`src/rtl/booth_mult_seq.sv`:
```
// Radix-2 Booth sequential multiplier with a start/busy/done handshake and a registered product.
// Define BOOTH_MULT_UNSIGNED_EN to add the is_signed port for unsigned operation.
module booth_mult_seq #(
  parameter int WIDTH = 16,
  parameter int CNT_W = $clog2(WIDTH + 2)
) (
  input  logic               clk,
  input  logic               rst_n,
  input  logic               start,
  input  logic [WIDTH-1:0]   multiplicand,
  input  logic [WIDTH-1:0]   multiplier,
`ifdef BOOTH_MULT_UNSIGNED_EN
  input  logic               is_signed,
`endif
  output logic               busy,
  output logic               done,
  output logic [2*WIDTH-1:0] product
);

`ifdef BOOTH_MULT_UNSIGNED_EN
  localparam int QW = WIDTH + 1;
`else
  localparam int QW = WIDTH;
`endif
  // A carries one bit more than Q so that subtracting the most negative M cannot overflow.
  localparam int AW = QW + 1;

  typedef enum logic [1:0] {
    S_IDLE = 2'd0,
    S_RUN  = 2'd1,
    S_DONE = 2'd2
  } state_t;

  state_t              r_state;
  state_t              w_state_nxt;
  logic [AW-1:0]       r_a;
  logic [QW-1:0]       r_q;
  logic                r_qm1;
  logic [AW-1:0]       r_m;
  logic [CNT_W-1:0]    r_count;
  logic [2*WIDTH-1:0]  r_prod;
  logic                r_busy;
  logic                r_done;

  logic [AW-1:0]       w_sum;
  logic [AW+QW:0]      w_shift;
  logic [AW-1:0]       w_m_ext;
  logic [QW-1:0]       w_q_ext;
  logic [CNT_W-1:0]    w_cnt_init;
  logic [2*WIDTH-1:0]  w_prod;

`ifdef BOOTH_MULT_UNSIGNED_EN
  logic                r_sgn;

  assign w_m_ext    = is_signed ? {{2{multiplicand[WIDTH-1]}}, multiplicand} : {2'b00, multiplicand};
  assign w_q_ext    = is_signed ? {multiplier[WIDTH-1], multiplier} : {1'b0, multiplier};
  assign w_cnt_init = is_signed ? CNT_W'(WIDTH) : CNT_W'(WIDTH + 1);
  // Signed runs consume only WIDTH bits of the widened Q, leaving the product one bit higher.
  assign w_prod     = r_sgn ? {r_a[WIDTH-1:0], r_q[QW-1:1]} : {r_a[WIDTH-2:0], r_q};
`else
  assign w_m_ext    = {multiplicand[WIDTH-1], multiplicand};
  assign w_q_ext    = multiplier;
  assign w_cnt_init = CNT_W'(WIDTH);
  assign w_prod     = {r_a[WIDTH-1:0], r_q};
`endif

  assign w_shift = {w_sum[AW-1], w_sum, r_q};

  // State register.
  always_ff @(posedge clk or negedge rst_n) begin
    if (!rst_n) begin
      r_state <= S_IDLE;
    end else begin
      r_state <= w_state_nxt;
    end
  end

  // Next-state logic.
  always_comb begin
    w_state_nxt = r_state;
    case (r_state)
      S_IDLE: begin
        if (start) begin
          w_state_nxt = S_RUN;
        end else begin
          w_state_nxt = S_IDLE;
        end
      end
      S_RUN: begin
        if (r_count == CNT_W'(1)) begin
          w_state_nxt = S_DONE;
        end else begin
          w_state_nxt = S_RUN;
        end
      end
      S_DONE:  w_state_nxt = S_IDLE;
      default: w_state_nxt = S_IDLE;
    endcase
  end

  // Booth add/subtract selected by the recoded bit pair.
  always_comb begin
    w_sum = r_a;
    case ({r_q[0], r_qm1})
      2'b10:   w_sum = r_a - r_m;
      2'b01:   w_sum = r_a + r_m;
      default: w_sum = r_a;
    endcase
  end

  // Datapath and registered handshake outputs.
  always_ff @(posedge clk or negedge rst_n) begin
    if (!rst_n) begin
      r_a     <= '0;
      r_q     <= '0;
      r_qm1   <= 1'b0;
      r_m     <= '0;
      r_count <= '0;
      r_prod  <= '0;
      r_busy  <= 1'b0;
      r_done  <= 1'b0;
`ifdef BOOTH_MULT_UNSIGNED_EN
      r_sgn   <= 1'b0;
`endif
    end else begin
      case (r_state)
        S_IDLE: begin
          r_done <= 1'b0;
          if (start) begin
            r_a     <= '0;
            r_q     <= w_q_ext;
            r_qm1   <= 1'b0;
            r_m     <= w_m_ext;
            r_count <= w_cnt_init;
            r_busy  <= 1'b1;
`ifdef BOOTH_MULT_UNSIGNED_EN
            r_sgn   <= is_signed;
`endif
          end
        end
        S_RUN: begin
          r_a     <= w_shift[AW+QW -: AW];
          r_q     <= w_shift[QW:1];
          r_qm1   <= w_shift[0];
          r_count <= r_count - CNT_W'(1);
        end
        S_DONE: begin
          r_prod <= w_prod;
          r_done <= 1'b1;
          r_busy <= 1'b0;
        end
        default: begin
          r_busy <= 1'b0;
          r_done <= 1'b0;
        end
      endcase
    end
  end

  assign busy    = r_busy;
  assign done    = r_done;
  assign product = r_prod;

endmodule

```
`config.mk`:
```
export PLATFORM = asap7
export DESIGN_NAME = booth_mult_seq
export DESIGN_NICKNAME = d
export VERILOG_FILES = /design/src/rtl/booth_mult_seq.sv
export SDC_FILE = /design/constraint.sdc
export NUM_CORES = 1
export LEC_CHECK = 0
export ABC_AREA = 0
export BUFFER_PORTS_ARGS = -buffer_cell BUFx2_ASAP7_75t_R
export CAP_MARGIN = 15
export CORE_ASPECT_RATIO = 0.6
export CORE_MARGIN = 2.5
export CORE_UTILIZATION = 42
export CORNER = BC
export CTS_BUF_LIST = BUFx4_ASAP7_75t_R BUFx8_ASAP7_75t_R
export DETAILED_ROUTE_END_ITERATION = 10
export GPL_ROUTABILITY_DRIVEN = 0
export SLEW_MARGIN = 15
export SYNTH_ARGS = -nofsm -noshare
export SYNTH_HDL_FRONTEND = slang
export SYNTH_SLANG_ARGS = --single-unit
```
`constraint.sdc`:
```
# times in ps, capacitances in fF
create_clock -name clk -period 490 [get_ports clk]
set_clock_uncertainty 15 [all_clocks]
set_input_delay 73.5 -clock clk [delete_from_list [all_inputs] [get_ports clk]]
set_output_delay 73.5 -clock clk [all_outputs]
set_load 1 [all_outputs]
```
**After elaboration in Yosys (flattened, before gate mapping)**

Index checks and enable logic that the tools add are counted.

- Bits of input ports: 35
- Output and inout port bits: 34
- Flip-flop bits (word level): 91
- Logic and storage cells: 39

- Bitwise logic cells: 1
- Add/sub/neg operators: 3
- Reduce and logical (&&, ||, !) cells: 5
- Eq/ne operators: 6
- Mux-type cells: 15

Operators by type and width:

| cell | count |
|---|---|
| $pmux W17 S2 | 2 |
| $pmux W16 S2 | 1 |
| $add A17 B17 Y17 | 1 |
| $mux W17 | 1 |
| $sub A17 B17 Y17 | 1 |
| $mux W16 | 1 |
| $pmux W5 S2 | 1 |
| $pmux W1 S2 | 3 |
| $reduce_and A2 Y1 | 3 |
| $eq A5 B1 Y1 const B | 1 |
| $mux W5 | 1 |
| $sub A5 B1 Y5 const B | 1 |
| $eq A2 B1 Y1 const B | 2 |
| $eq A2 B2 Y1 const B | 2 |
| $pmux W2 S2 | 1 |
| $mux W1 | 3 |
| $logic_not A2 Y1 | 1 |
| $mux W2 | 1 |
| $ne A2 B2 Y1 const B | 1 |
| $reduce_bool A2 Y1 | 1 |
| $not A1 Y1 | 1 |

**Longest topological paths before layout**

Gate-level depths: netlist of run 1.

- Word-level depth: 3
- Gate-level depth with buffers: 13

**Least setup slack after synthesis of run 1**

Ideal clock, no wire load.

- Kind: flip-flop to flip-flop
- From: reg r_q[0]
- To: reg r_a[7]
- Buffers on the path: 2
- Data arrival time: 305.6 ps
- Slack: 163.7 ps
- Library setup time: 5.7 ps
- Cell stages (with the launch flop): 13
- Cells stage by stage: DFFASRHQNx1 -> BUFx2 -> BUFx2 -> AO21x1 -> XNOR2x2 -> FAx1 -> MAJx2 -> OA21x2 -> OA21x2 -> OA21x2 -> XNOR2x2 -> AO21x1 -> AO32x1

- Longest elaborated chain between the ends: 3
- Elaborated cells on any way between the ends: 4
- Classes of those cells: 2 x eq/ne; 2 x mux

RTL lines:

| what | RTL line | RTL |
|---|---|---|
| start, declared | 37 | `logic [QW-1:0] r_q;` |
| start signal, assigned | 131 | `r_q <= w_q_ext;` |
| start signal, assigned | 143 | `r_q <= w_shift[QW:1];` |
| $eq A2 B1 Y1 or $eq A2 B2 Y1 (tied branches) | 104 | `case ({r_q[0], r_qm1})` |
| $pmux W17 S2 (*) | 104 |  |
| $pmux W17 S2 (*) | 126 | `case (r_state)` |
| end signal, assigned | 142 | `r_a <= w_shift[AW+QW -: AW];` |
| end, declared | 36 | `logic [AW-1:0] r_a;` |

Every way passes the cells marked *; elsewhere a longest branch is shown, timed or not.
A chain may end at the register's enable or synchronous reset.

**Final worst setup path of run 1**

- From: reg r_m[0]
- To: reg r_a[10]

- Longest elaborated chain between the ends: 3
- Elaborated cells on any way between the ends: 4
- Classes of those cells: 2 x add/sub; 2 x mux

RTL lines:

| what | RTL line | RTL |
|---|---|---|
| start, declared | 39 | `logic [AW-1:0] r_m;` |
| start signal, assigned | 133 | `r_m <= w_m_ext;` |
| $add A17 B17 Y17 or $sub A17 B17 Y17 (tied branches) | 106, 105 |  |
| $pmux W17 S2 (*) | 104 |  |
| $pmux W17 S2 (*) | 126 |  |

Marks and branches as above.

==> results of run 1 <==
[worst max path at each step]
stage                 from  endpoint  slack, ps  cells past startpoint
global placement    r_m[0]   r_a[10]        113                     10
finish              r_m[0]   r_a[10]         96                     10
floorplan           r_q[0]    r_a[7]        164                     12
detailed placement  r_m[0]   r_a[10]        107                     10
CTS                 r_m[0]   r_a[10]        103                     10
global route        r_m[0]   r_a[10]         90                     10
[flip-flops by register name, summed over array words and instances, names as in the netlist]
signal and cells:
product 32, r_a 16, r_m 16, r_q 16, r_count 5, r_state 2
busy 1, done 1, r_qm1 1
[synth_stat cells, drive strengths merged, types with 2 or more instances]
| cell type | n | area share (%) |
|---|---|---|
| OR5 | 3 | 0.38 |
| NOR2 | 35 | 3.4 |
| OA21 | 49 | 5.5 |
| NAND2 | 55 | 5.3 |
| OA31 | 2 | 0.48 |
| AO31 | 4 | 1.0 |
| AND3 | 17 | 1.7 |
| OAI22 | 4 | 0.64 |
| OR2 | 8 | 0.77 |
| AO32 | 20 | 2.6 |
| AND4 | 13 | 1.5 |
| OAI21 | 18 | 2.3 |
| NAND3 | 4 | 0.70 |
| OR4 | 5 | 0.56 |
| MAJ | 8 | 1.2 |
| INV | 69 | 3.3 |
| OA222 | 2 | 0.38 |
| XNOR2 | 30 | 5.3 |
| DFFASRHQN | 90 | 37 |
| AOI221 | 2 | 0.45 |
| OR3 | 41 | 3.9 |
| OA211 | 26 | 3.3 |
| NOR3 | 3 | 0.53 |
| BUF | 49 | 4.4 |
| AND2 | 23 | 2.2 |
| AO221 | 6 | 0.96 |
| AOI211 | 3 | 0.58 |
| OA22 | 2 | 0.32 |
| AO21 | 41 | 4.0 |
| AND5 | 2 | 0.26 |
| AOI21 | 23 | 2.9 |
| XOR2 | 6 | 1.1 |
[layout make-up]
class                           count  area share, %
Clock buffer                       11           1.26
Sequential cell                    90           33.8
Inverter                           69           2.99
Clock inverter                      4          0.318
Multi-Input combinational cell    459           49.6
Tap cell                           82           2.37
Timing Repair Buffer               74           5.75
Tie cell                           90           3.90
[logic make-up after synthesis]
kind of cell               count (synthesis)  synth area share (%)
and+or+nand+nor                          209                  21.2
AOI/OAI and AO/OA                        205                  26.0
buffers and inverters                    118                  7.68
DFF                                       90                  37.4
xor gates and xnor gates                  36                  6.35
adders and majority gates                  9                  1.38
other                                      1                0.0480
[metrics by stage]
stage,cell area (µm²),instances
global route,101,879
floorplan,95.1,757
detailed placement,98.8,862
global placement,98.8,862
finish,101,879
CTS,100,877
[worst max-delay path, stage by stage (launching register included)]
cell         delay, ps
DFFASRHQNx1         67
AND4x1              77
AO32x1              27
XNOR2x2             33
XOR2x2              23
AND2x2              17
OA211x2             29
OA211x2             30
OA21x2              20
OR4x1               28
AO31x2              16
[metal layers]
layer / part of all wire, % / up-vias / global-route usage (%) / wire length (µm)
M1: - / 2480 / - / -
M6: 0 / 0 / 0 / 0
M7: 0 / - / 0 / 0
M3: 45 / 430 / 11.5 / 939
M5: 4.3 / 0 / 1.98 / 89
M4: 10 / 75 / 2.46 / 212
M2: 41 / 3778 / 15.2 / 851
==> impl_metrics.env, run 1 <==
export IMPL_outcome="finished, final reports clean"
export IMPL_fin_hold_ws_ps=15.0
export IMPL_grt_max_degree=91
export IMPL_crit_required_ps=522
export IMPL_yosysUniqueCellTypes=44
export IMPL_postSynthCellCount=668
export IMPL_grt_usage_pct=6.37
export IMPL_cts_tree="done"
export IMPL_fillerInstances=1134
export IMPL_tightest_slew_ps=253
export IMPL_wl_per_cell_um=2.38
export IMPL_cts_buffer_depth=2
export IMPL_grt_pass1_wl_um=3260
export IMPL_slew_headroom_pct=20.9
export IMPL_reg2reg_depth=10
export IMPL_die_w_um=24.0
export IMPL_async_flop_share_pct=100
export IMPL_fp_dieH_um=16.4
export IMPL_diodes=0
export IMPL_start_util_pct=43.5
export IMPL_ctsHoldBuffers=0
export IMPL_cts_num_sinks=90
export IMPL_routed_wl_um=2090
export IMPL_nets=829
export IMPL_netlist_area_um2=91.2
export IMPL_preCtsSetupSlack_ps=107
export IMPL_postSynthAreaPerCell_um2=0.136
export IMPL_cts_setup_buffers=0
export IMPL_final_cell_mix="DFFASRHQNx1 (90), TIEHIx1 (90), INVx1 (69)"
export IMPL_drt_initial_drc_count=157
export IMPL_dieArea_um2=394
export IMPL_ys_flop_type="DFFASRHQNx1"
export IMPL_drive_gt1_share_pct=31.9
export IMPL_port_buffers=68
export IMPL_cp_arrival_ps=426
export IMPL_ios=69
export IMPL_finalHoldViolCount=0
export IMPL_drt_antenna_violating_nets=0
export IMPL_maxCapViolCount=0
export IMPL_drv_slew=0
export IMPL_crit_path_max_fanout=21
export IMPL_rr_endpoint="r_a[10]"
export IMPL_path_clk_slew_ps=22
export IMPL_ys_seq_area_share_pct=37.4
export IMPL_setup_viol=0
export IMPL_worstHoldPathType="primary input to async pin"
export IMPL_fin_ws_ps=96.4
export IMPL_via_count=6763
export IMPL_yosys_warnings=1
export IMPL_final_min_clock_period_ps=394
export IMPL_period_share_pct=80.3
export IMPL_cts_inserted_buffers=9
export IMPL_clk_root_buffer_cell="BUFx4"
export IMPL_cts_resized=0
export IMPL_regToRegSetupSlack_ps=96
export IMPL_grt_pass1_vias=6043
export IMPL_drc=0
export IMPL_grt_setup_unrepaired="false"
export IMPL_tns_ps=0
export IMPL_grt_ovfl_total=0
export IMPL_final_util_pct=48.1
export IMPL_clkLatencyLatePin_ps=52
export IMPL_hpwl_um=1520
export IMPL_coreArea_um2=210
export IMPL_register_area_um2=34.1
export IMPL_endpoint_kind="flip-flop"
export IMPL_routed_via_density=7.69
export IMPL_ys_ff_latch=90
export IMPL_r2r_start="r_m[0]"
export IMPL_syn2layout_area_growth_pct=10.6
export IMPL_rows=41
export IMPL_critPathLaunchType="flip-flop"
export IMPL_fmax_mhz=2540
export IMPL_multi_input_area_um2=50.0
export IMPL_cts_max_level=3
export IMPL_dr_pass1_iters=4
export IMPL_critPathKind="flip-flop to flip-flop"
Power of run 1 is not shown: default switching activity piles up to over one toggle a cycle in this logic, so the estimate is an artifact.
==> run 2, diff against run 1 <==
==> constraint.sdc (replaced) <==
# times in ps, capacitances in fF
create_clock -name clk -period 338 [get_ports clk]
set_clock_uncertainty 15 [all_clocks]
set_input_delay 50.7 -clock clk [delete_from_list [all_inputs] [get_ports clk]]
set_output_delay 50.7 -clock clk [all_outputs]
set_load 1 [all_outputs]
==> impl_metrics.env, run 2 (same netlist as run 1, synthesis figures left out) <==
export IMPL_rows=41
export IMPL_finalHoldViolCount=0
export IMPL_cp_arrival_ps=346
export IMPL_dr_pass1_iters=4
export IMPL_start_util_pct=43.5
export IMPL_cpMaxStageDelayCell="DFFASRHQNx1"
export IMPL_coreArea_um2=210
export IMPL_diodes=0
export IMPL_tns_ps=0
export IMPL_period_share_pct=96.3
export IMPL_grt_usage_pct=6.48
export IMPL_final_cell_mix="DFFASRHQNx1 (90), TIEHIx1 (90), BUFx2 (84)"
export IMPL_syn2layout_area_growth_pct=13.9
export IMPL_slew_headroom_pct=37.6
export IMPL_critPathKind="flip-flop to flip-flop"
export IMPL_crit_required_ps=359
export IMPL_die_w_um=24.0
export IMPL_drive_gt1_share_pct=35.0
export IMPL_routed_wl_um=2120
export IMPL_cts_max_level=3
export IMPL_ios=69
export IMPL_dieArea_um2=394
export IMPL_maxCapViolCount=0
export IMPL_multi_input_area_um2=50.0
export IMPL_cts_num_sinks=90
export IMPL_register_area_um2=34.1
export IMPL_fillerInstances=1117
export IMPL_max_stage_delay_ps=48
export IMPL_largest_reg_flops=32
export IMPL_cts_tree="done"
export IMPL_grt_ovfl_total=0
export IMPL_path_clk_slew_ps=22
export IMPL_wl_per_cell_um=2.30
export IMPL_hpwl_um=1580
export IMPL_grt_pass1_wl_um=3310
export IMPL_cts_buffer_depth=2
export IMPL_tightest_slew_ps=200
export IMPL_fin_cells=918
export IMPL_drc=0
export IMPL_cts_inserted_buffers=9
export IMPL_drt_initial_drc_count=199
export IMPL_drv_slew=0
export IMPL_path_cells="BUFx6f -> AO21x1 -> XNOR2x2 -> FAx1 -> MAJx2 -> OA21x2 -> OAI21x1 -> NAND2x1 -> OA211x2 -> AND4x1 -> OR3x1"
export IMPL_nets=868
export IMPL_routed_via_density=7.59
export IMPL_reg2reg_depth=11
export IMPL_setup_viol=0
export IMPL_port_buffers=68
export IMPL_grt_pass1_vias=6245
export IMPL_fp_dieH_um=16.4
export IMPL_endpoint_kind="flip-flop"
export IMPL_outcome="finished, final reports clean"
export IMPL_critPathLaunchType="flip-flop"
export IMPL_drt_antenna_violating_nets=0
export IMPL_crit_path_max_fanout=21
export IMPL_clkLatencyLatePin_ps=51
export IMPL_grt_max_degree=52
export IMPL_fmax_mhz=3070
export IMPL_worstHoldPathType="primary input to async pin"
export IMPL_dp_cells=887
export IMPL_clk_root_buffer_cell="BUFx4"
export IMPL_via_count=6970
export IMPL_final_min_clock_period_ps=325
export IMPL_grt_setup_unrepaired="false"
## run 2: cell count changes in the layout (fill, tap and decap cells not counted), sizes merged
cell,previous run,this run
INV,73,71
BUF,85,126
## run 2: final cells by class
class	count	area share [%]
tap	82	2.30
inverter	69	2.91
clock buffer	13	1.28
tie	90	3.79
multi-input combinational	459	48.1
sequential	90	32.8
clock inverter	2	0.168
timing repair buffer	113	8.56
## run 2: path summary, 6_finish.rpt
| check | from | slack, ps | to |
|---|---|---|---|
| hold / removal | rst_n | 0.3 | r_m[13] |
| max in group asynchronous | rst_n | 225 | r_q[7] |
| min in group clk | multiplicand[6] | 7 | r_m[6] |
| hold reg to reg | r_q[7] | 25 | r_q[6] |
| setup / recovery | r_q[0] | 13 | r_a[13] |
| setup reg to reg | r_q[0] | 13 | r_a[13] |
## run 2: timing repair
item / 4_1_cts / 5_1_grt
gates resized for setup: 0 / 0
hold buffers: 16 / 0
hold endpoints to repair: 16 / 0
setup buffers: 0 / 0
## run 2: worst max-delay path: cells and delay by family (launching register included)
kind	cells	cell delay, ps
adder cells (fa/ha/maj)	2	55
flip-flops	1	48
XOR/XNOR	1	28
buffers and inverters	1	22
AND/OR/NAND/NOR	3	56
AO/OA/AOI/OAI	4	79
## run 2: metrics by stage
| step | worst slack [ps] | util (%) | hold slack (ps) | instance area, µm² |
|---|---|---|---|---|
| 3_3_place_gp | 24.6 | 48.2 | 27.1 | 101 |
| 3_5_place_dp | 20.1 | 48.2 | 27.4 | 101 |
| 2_1_floorplan | 11.7 | - | 18.8 | 95.1 |
| 4_1_cts | 16.5 | 49.5 | 1.08 | 104 |
| 5_1_grt | 5.39 | 49.5 | 0.194 | 104 |
| 6_report | 12.6 | 49.5 | 0.281 | 104 |
## run 2: routing by layer
layer	track usage (%)	wire length, µm
M5	1.92	92
M3	11.8	958
M7	0	0
M2	15.8	876
M4	2.18	188
M6	0	0
Power of run 2 is left out for the same reason.
==> run 3, diff against run 2 <==
--- a/config.mk
+++ b/config.mk
@@ -6,15 +6,16 @@
 export NUM_CORES = 1
 export LEC_CHECK = 0
 export ABC_AREA = 0
-export BUFFER_PORTS_ARGS = -buffer_cell BUFx2_ASAP7_75t_R
-export CAP_MARGIN = 15
+export CAP_MARGIN = 20
 export CORE_ASPECT_RATIO = 0.6
 export CORE_MARGIN = 2.5
-export CORE_UTILIZATION = 42
+export CORE_UTILIZATION = 59
 export CORNER = BC
 export CTS_BUF_LIST = BUFx4_ASAP7_75t_R BUFx8_ASAP7_75t_R
 export DETAILED_ROUTE_END_ITERATION = 10
+export DONT_BUFFER_PORTS = 1
 export GPL_ROUTABILITY_DRIVEN = 0
+export PLACE_DENSITY = 0.8
 export SLEW_MARGIN = 15
 export SYNTH_ARGS = -nofsm -noshare
 export SYNTH_HDL_FRONTEND = slang
==> impl_metrics.env, run 3 (same netlist as run 1, synthesis figures left out) <==
export IMPL_wl_per_cell_um=2.34
export IMPL_cp_arrival_ps=354
export IMPL_start_util_pct=62.1
export IMPL_tightest_slew_ps=197
export IMPL_drive_gt1_share_pct=32.3
export IMPL_grt_usage_pct=7.91
export IMPL_tns_ps=0
export IMPL_nets=834
export IMPL_routed_wl_um=2040
export IMPL_clkLatencyLatePin_ps=50
export IMPL_cts_num_sinks=90
export IMPL_via_count=6896
export IMPL_cp_num_buf_inv=1
export IMPL_routed_via_density=7.93
export IMPL_finalHoldViolCount=0
export IMPL_fillerInstances=749
export IMPL_dr_pass1_iters=4
export IMPL_coreArea_um2=147
export IMPL_grt_setup_unrepaired="false"
export IMPL_final_cell_mix="DFFASRHQNx1 (90), TIEHIx1 (90), INVx1 (69)"
export IMPL_port_buffers=0
export IMPL_rows=34
export IMPL_setup_viol=0
export IMPL_critPathKind="flip-flop to flip-flop"
export IMPL_critPathLaunchType="flip-flop"
export IMPL_period_share_pct=96.4
export IMPL_grt_max_degree=91
export IMPL_grt_pass1_wl_um=3180
export IMPL_path_cells="BUFx3 -> AO21x1 -> XNOR2x2 -> FAx1 -> MAJx2 -> OA21x2 -> OA21x2 -> OA21x2 -> XNOR2x2 -> AO21x1 -> AO32x1"
export IMPL_cpLargestDelayFamily="compound AO/OA/AOI/OAI gates"
export IMPL_diodes=0
export IMPL_dieArea_um2=308
export IMPL_crit_path_max_fanout=21
export IMPL_grt_ovfl_total=0
export IMPL_cts_tree="done"
export IMPL_gr_usage_m3_pct=15.3
export IMPL_ios=69
export IMPL_drc=0
export IMPL_syn2layout_area_growth_pct=11.3
export IMPL_outcome="finished, final reports clean"
export IMPL_worstHoldPathType="primary input to async pin"
export IMPL_cts_inserted_buffers=9
export IMPL_grt_use_m4_pct=2.60
export IMPL_largest_reg_flops=32
export IMPL_final_min_clock_period_ps=326
export IMPL_clk_root_buffer_cell="BUFx4"
export IMPL_fp_dieH_um=14.6
export IMPL_final_util_pct=69.1
export IMPL_crit_required_ps=367
export IMPL_drt_initial_drc_count=254
export IMPL_maxCapViolCount=0
export IMPL_fmax_mhz=3070
export IMPL_max_stage_delay_ps=45
export IMPL_crit_top_cell="OA21x2"
export IMPL_r2r_start="r_q[0]"
export IMPL_ctsHoldBuffers=50
export IMPL_hpwl_um=1510
export IMPL_grt_pass1_vias=6214
export IMPL_path_clk_slew_ps=24
export IMPL_drt_antenna_violating_nets=0
export IMPL_slew_headroom_pct=38.4
export IMPL_cts_buffer_depth=2
export IMPL_regToRegSetupSlack_ps=12
export IMPL_reg2reg_depth=11
export IMPL_endpoint_kind="flip-flop"
export IMPL_cts_setup_buffers=0
export IMPL_drv_slew=0
export IMPL_use_m2_pct=18.5
export IMPL_cpMaxStageDelayCell="DFFASRHQNx1"
export IMPL_cts_max_level=3
export IMPL_rr_endpoint="r_a[7]"
export IMPL_die_w_um=21.0
export IMPL_top_usage_layer="M2"
[run 3: metrics by stage]
stage / cells / hold WS [ps] / cell area, µm² / worst slack, ps
finish: 870 / 6.91 / 101 / 12.3
global route: 870 / 6.08 / 101 / 2.62
CTS: 869 / 6.21 / 101 / 15.9
detailed placement: 804 / 26.7 / 95.7 / 19.1
global placement: 804 / 26.7 / 95.7 / 22.2
floorplan: 757 / 18.8 / 95.1 / 11.7
[run 3: tightest hold or removal path, cell delays in order]
cell,delay (ps)
BUFx2,10
BUFx2,12
BUFx8,26
[run 3: worst max-delay path by stage]
| stage | cells past startpoint | startpoint | to | slack [ps] |
|---|---|---|---|---|
| detailed placement | 11 | r_q[0] | r_a[13] | 19 |
| global placement | 11 | r_q[0] | r_a[7] | 22 |
| global route | 11 | r_q[0] | r_a[13] | 3 |
| CTS | 11 | r_q[0] | r_a[7] | 16 |
| finish | 11 | r_q[0] | r_a[7] | 12 |
| floorplan | 12 | r_q[0] | r_a[7] | 12 |
[run 3: cell type report]
class	count	area (µm²)	area share (%)
Sequential cell	90	34.1	33.6
Clock buffer	9	0.919	0.905
Timing Repair Buffer	79	6.44	6.35
Multi-Input combinational cell	459	50.0	49.3
Clock inverter	6	1.04	1.02
Inverter	69	3.02	2.97
Tap cell	68	1.98	1.95
Tie cell	90	3.94	3.88
[run 3: layer usage]
layer | routed length, µm | share of wire (%)
M7 | 0 | 0
M2 | 690 | 34
M5 | 76 | 3.7
M3 | 967 | 47
M4 | 302 | 15
M6 | 0 | 0
Power of run 3 is left out for the same reason.
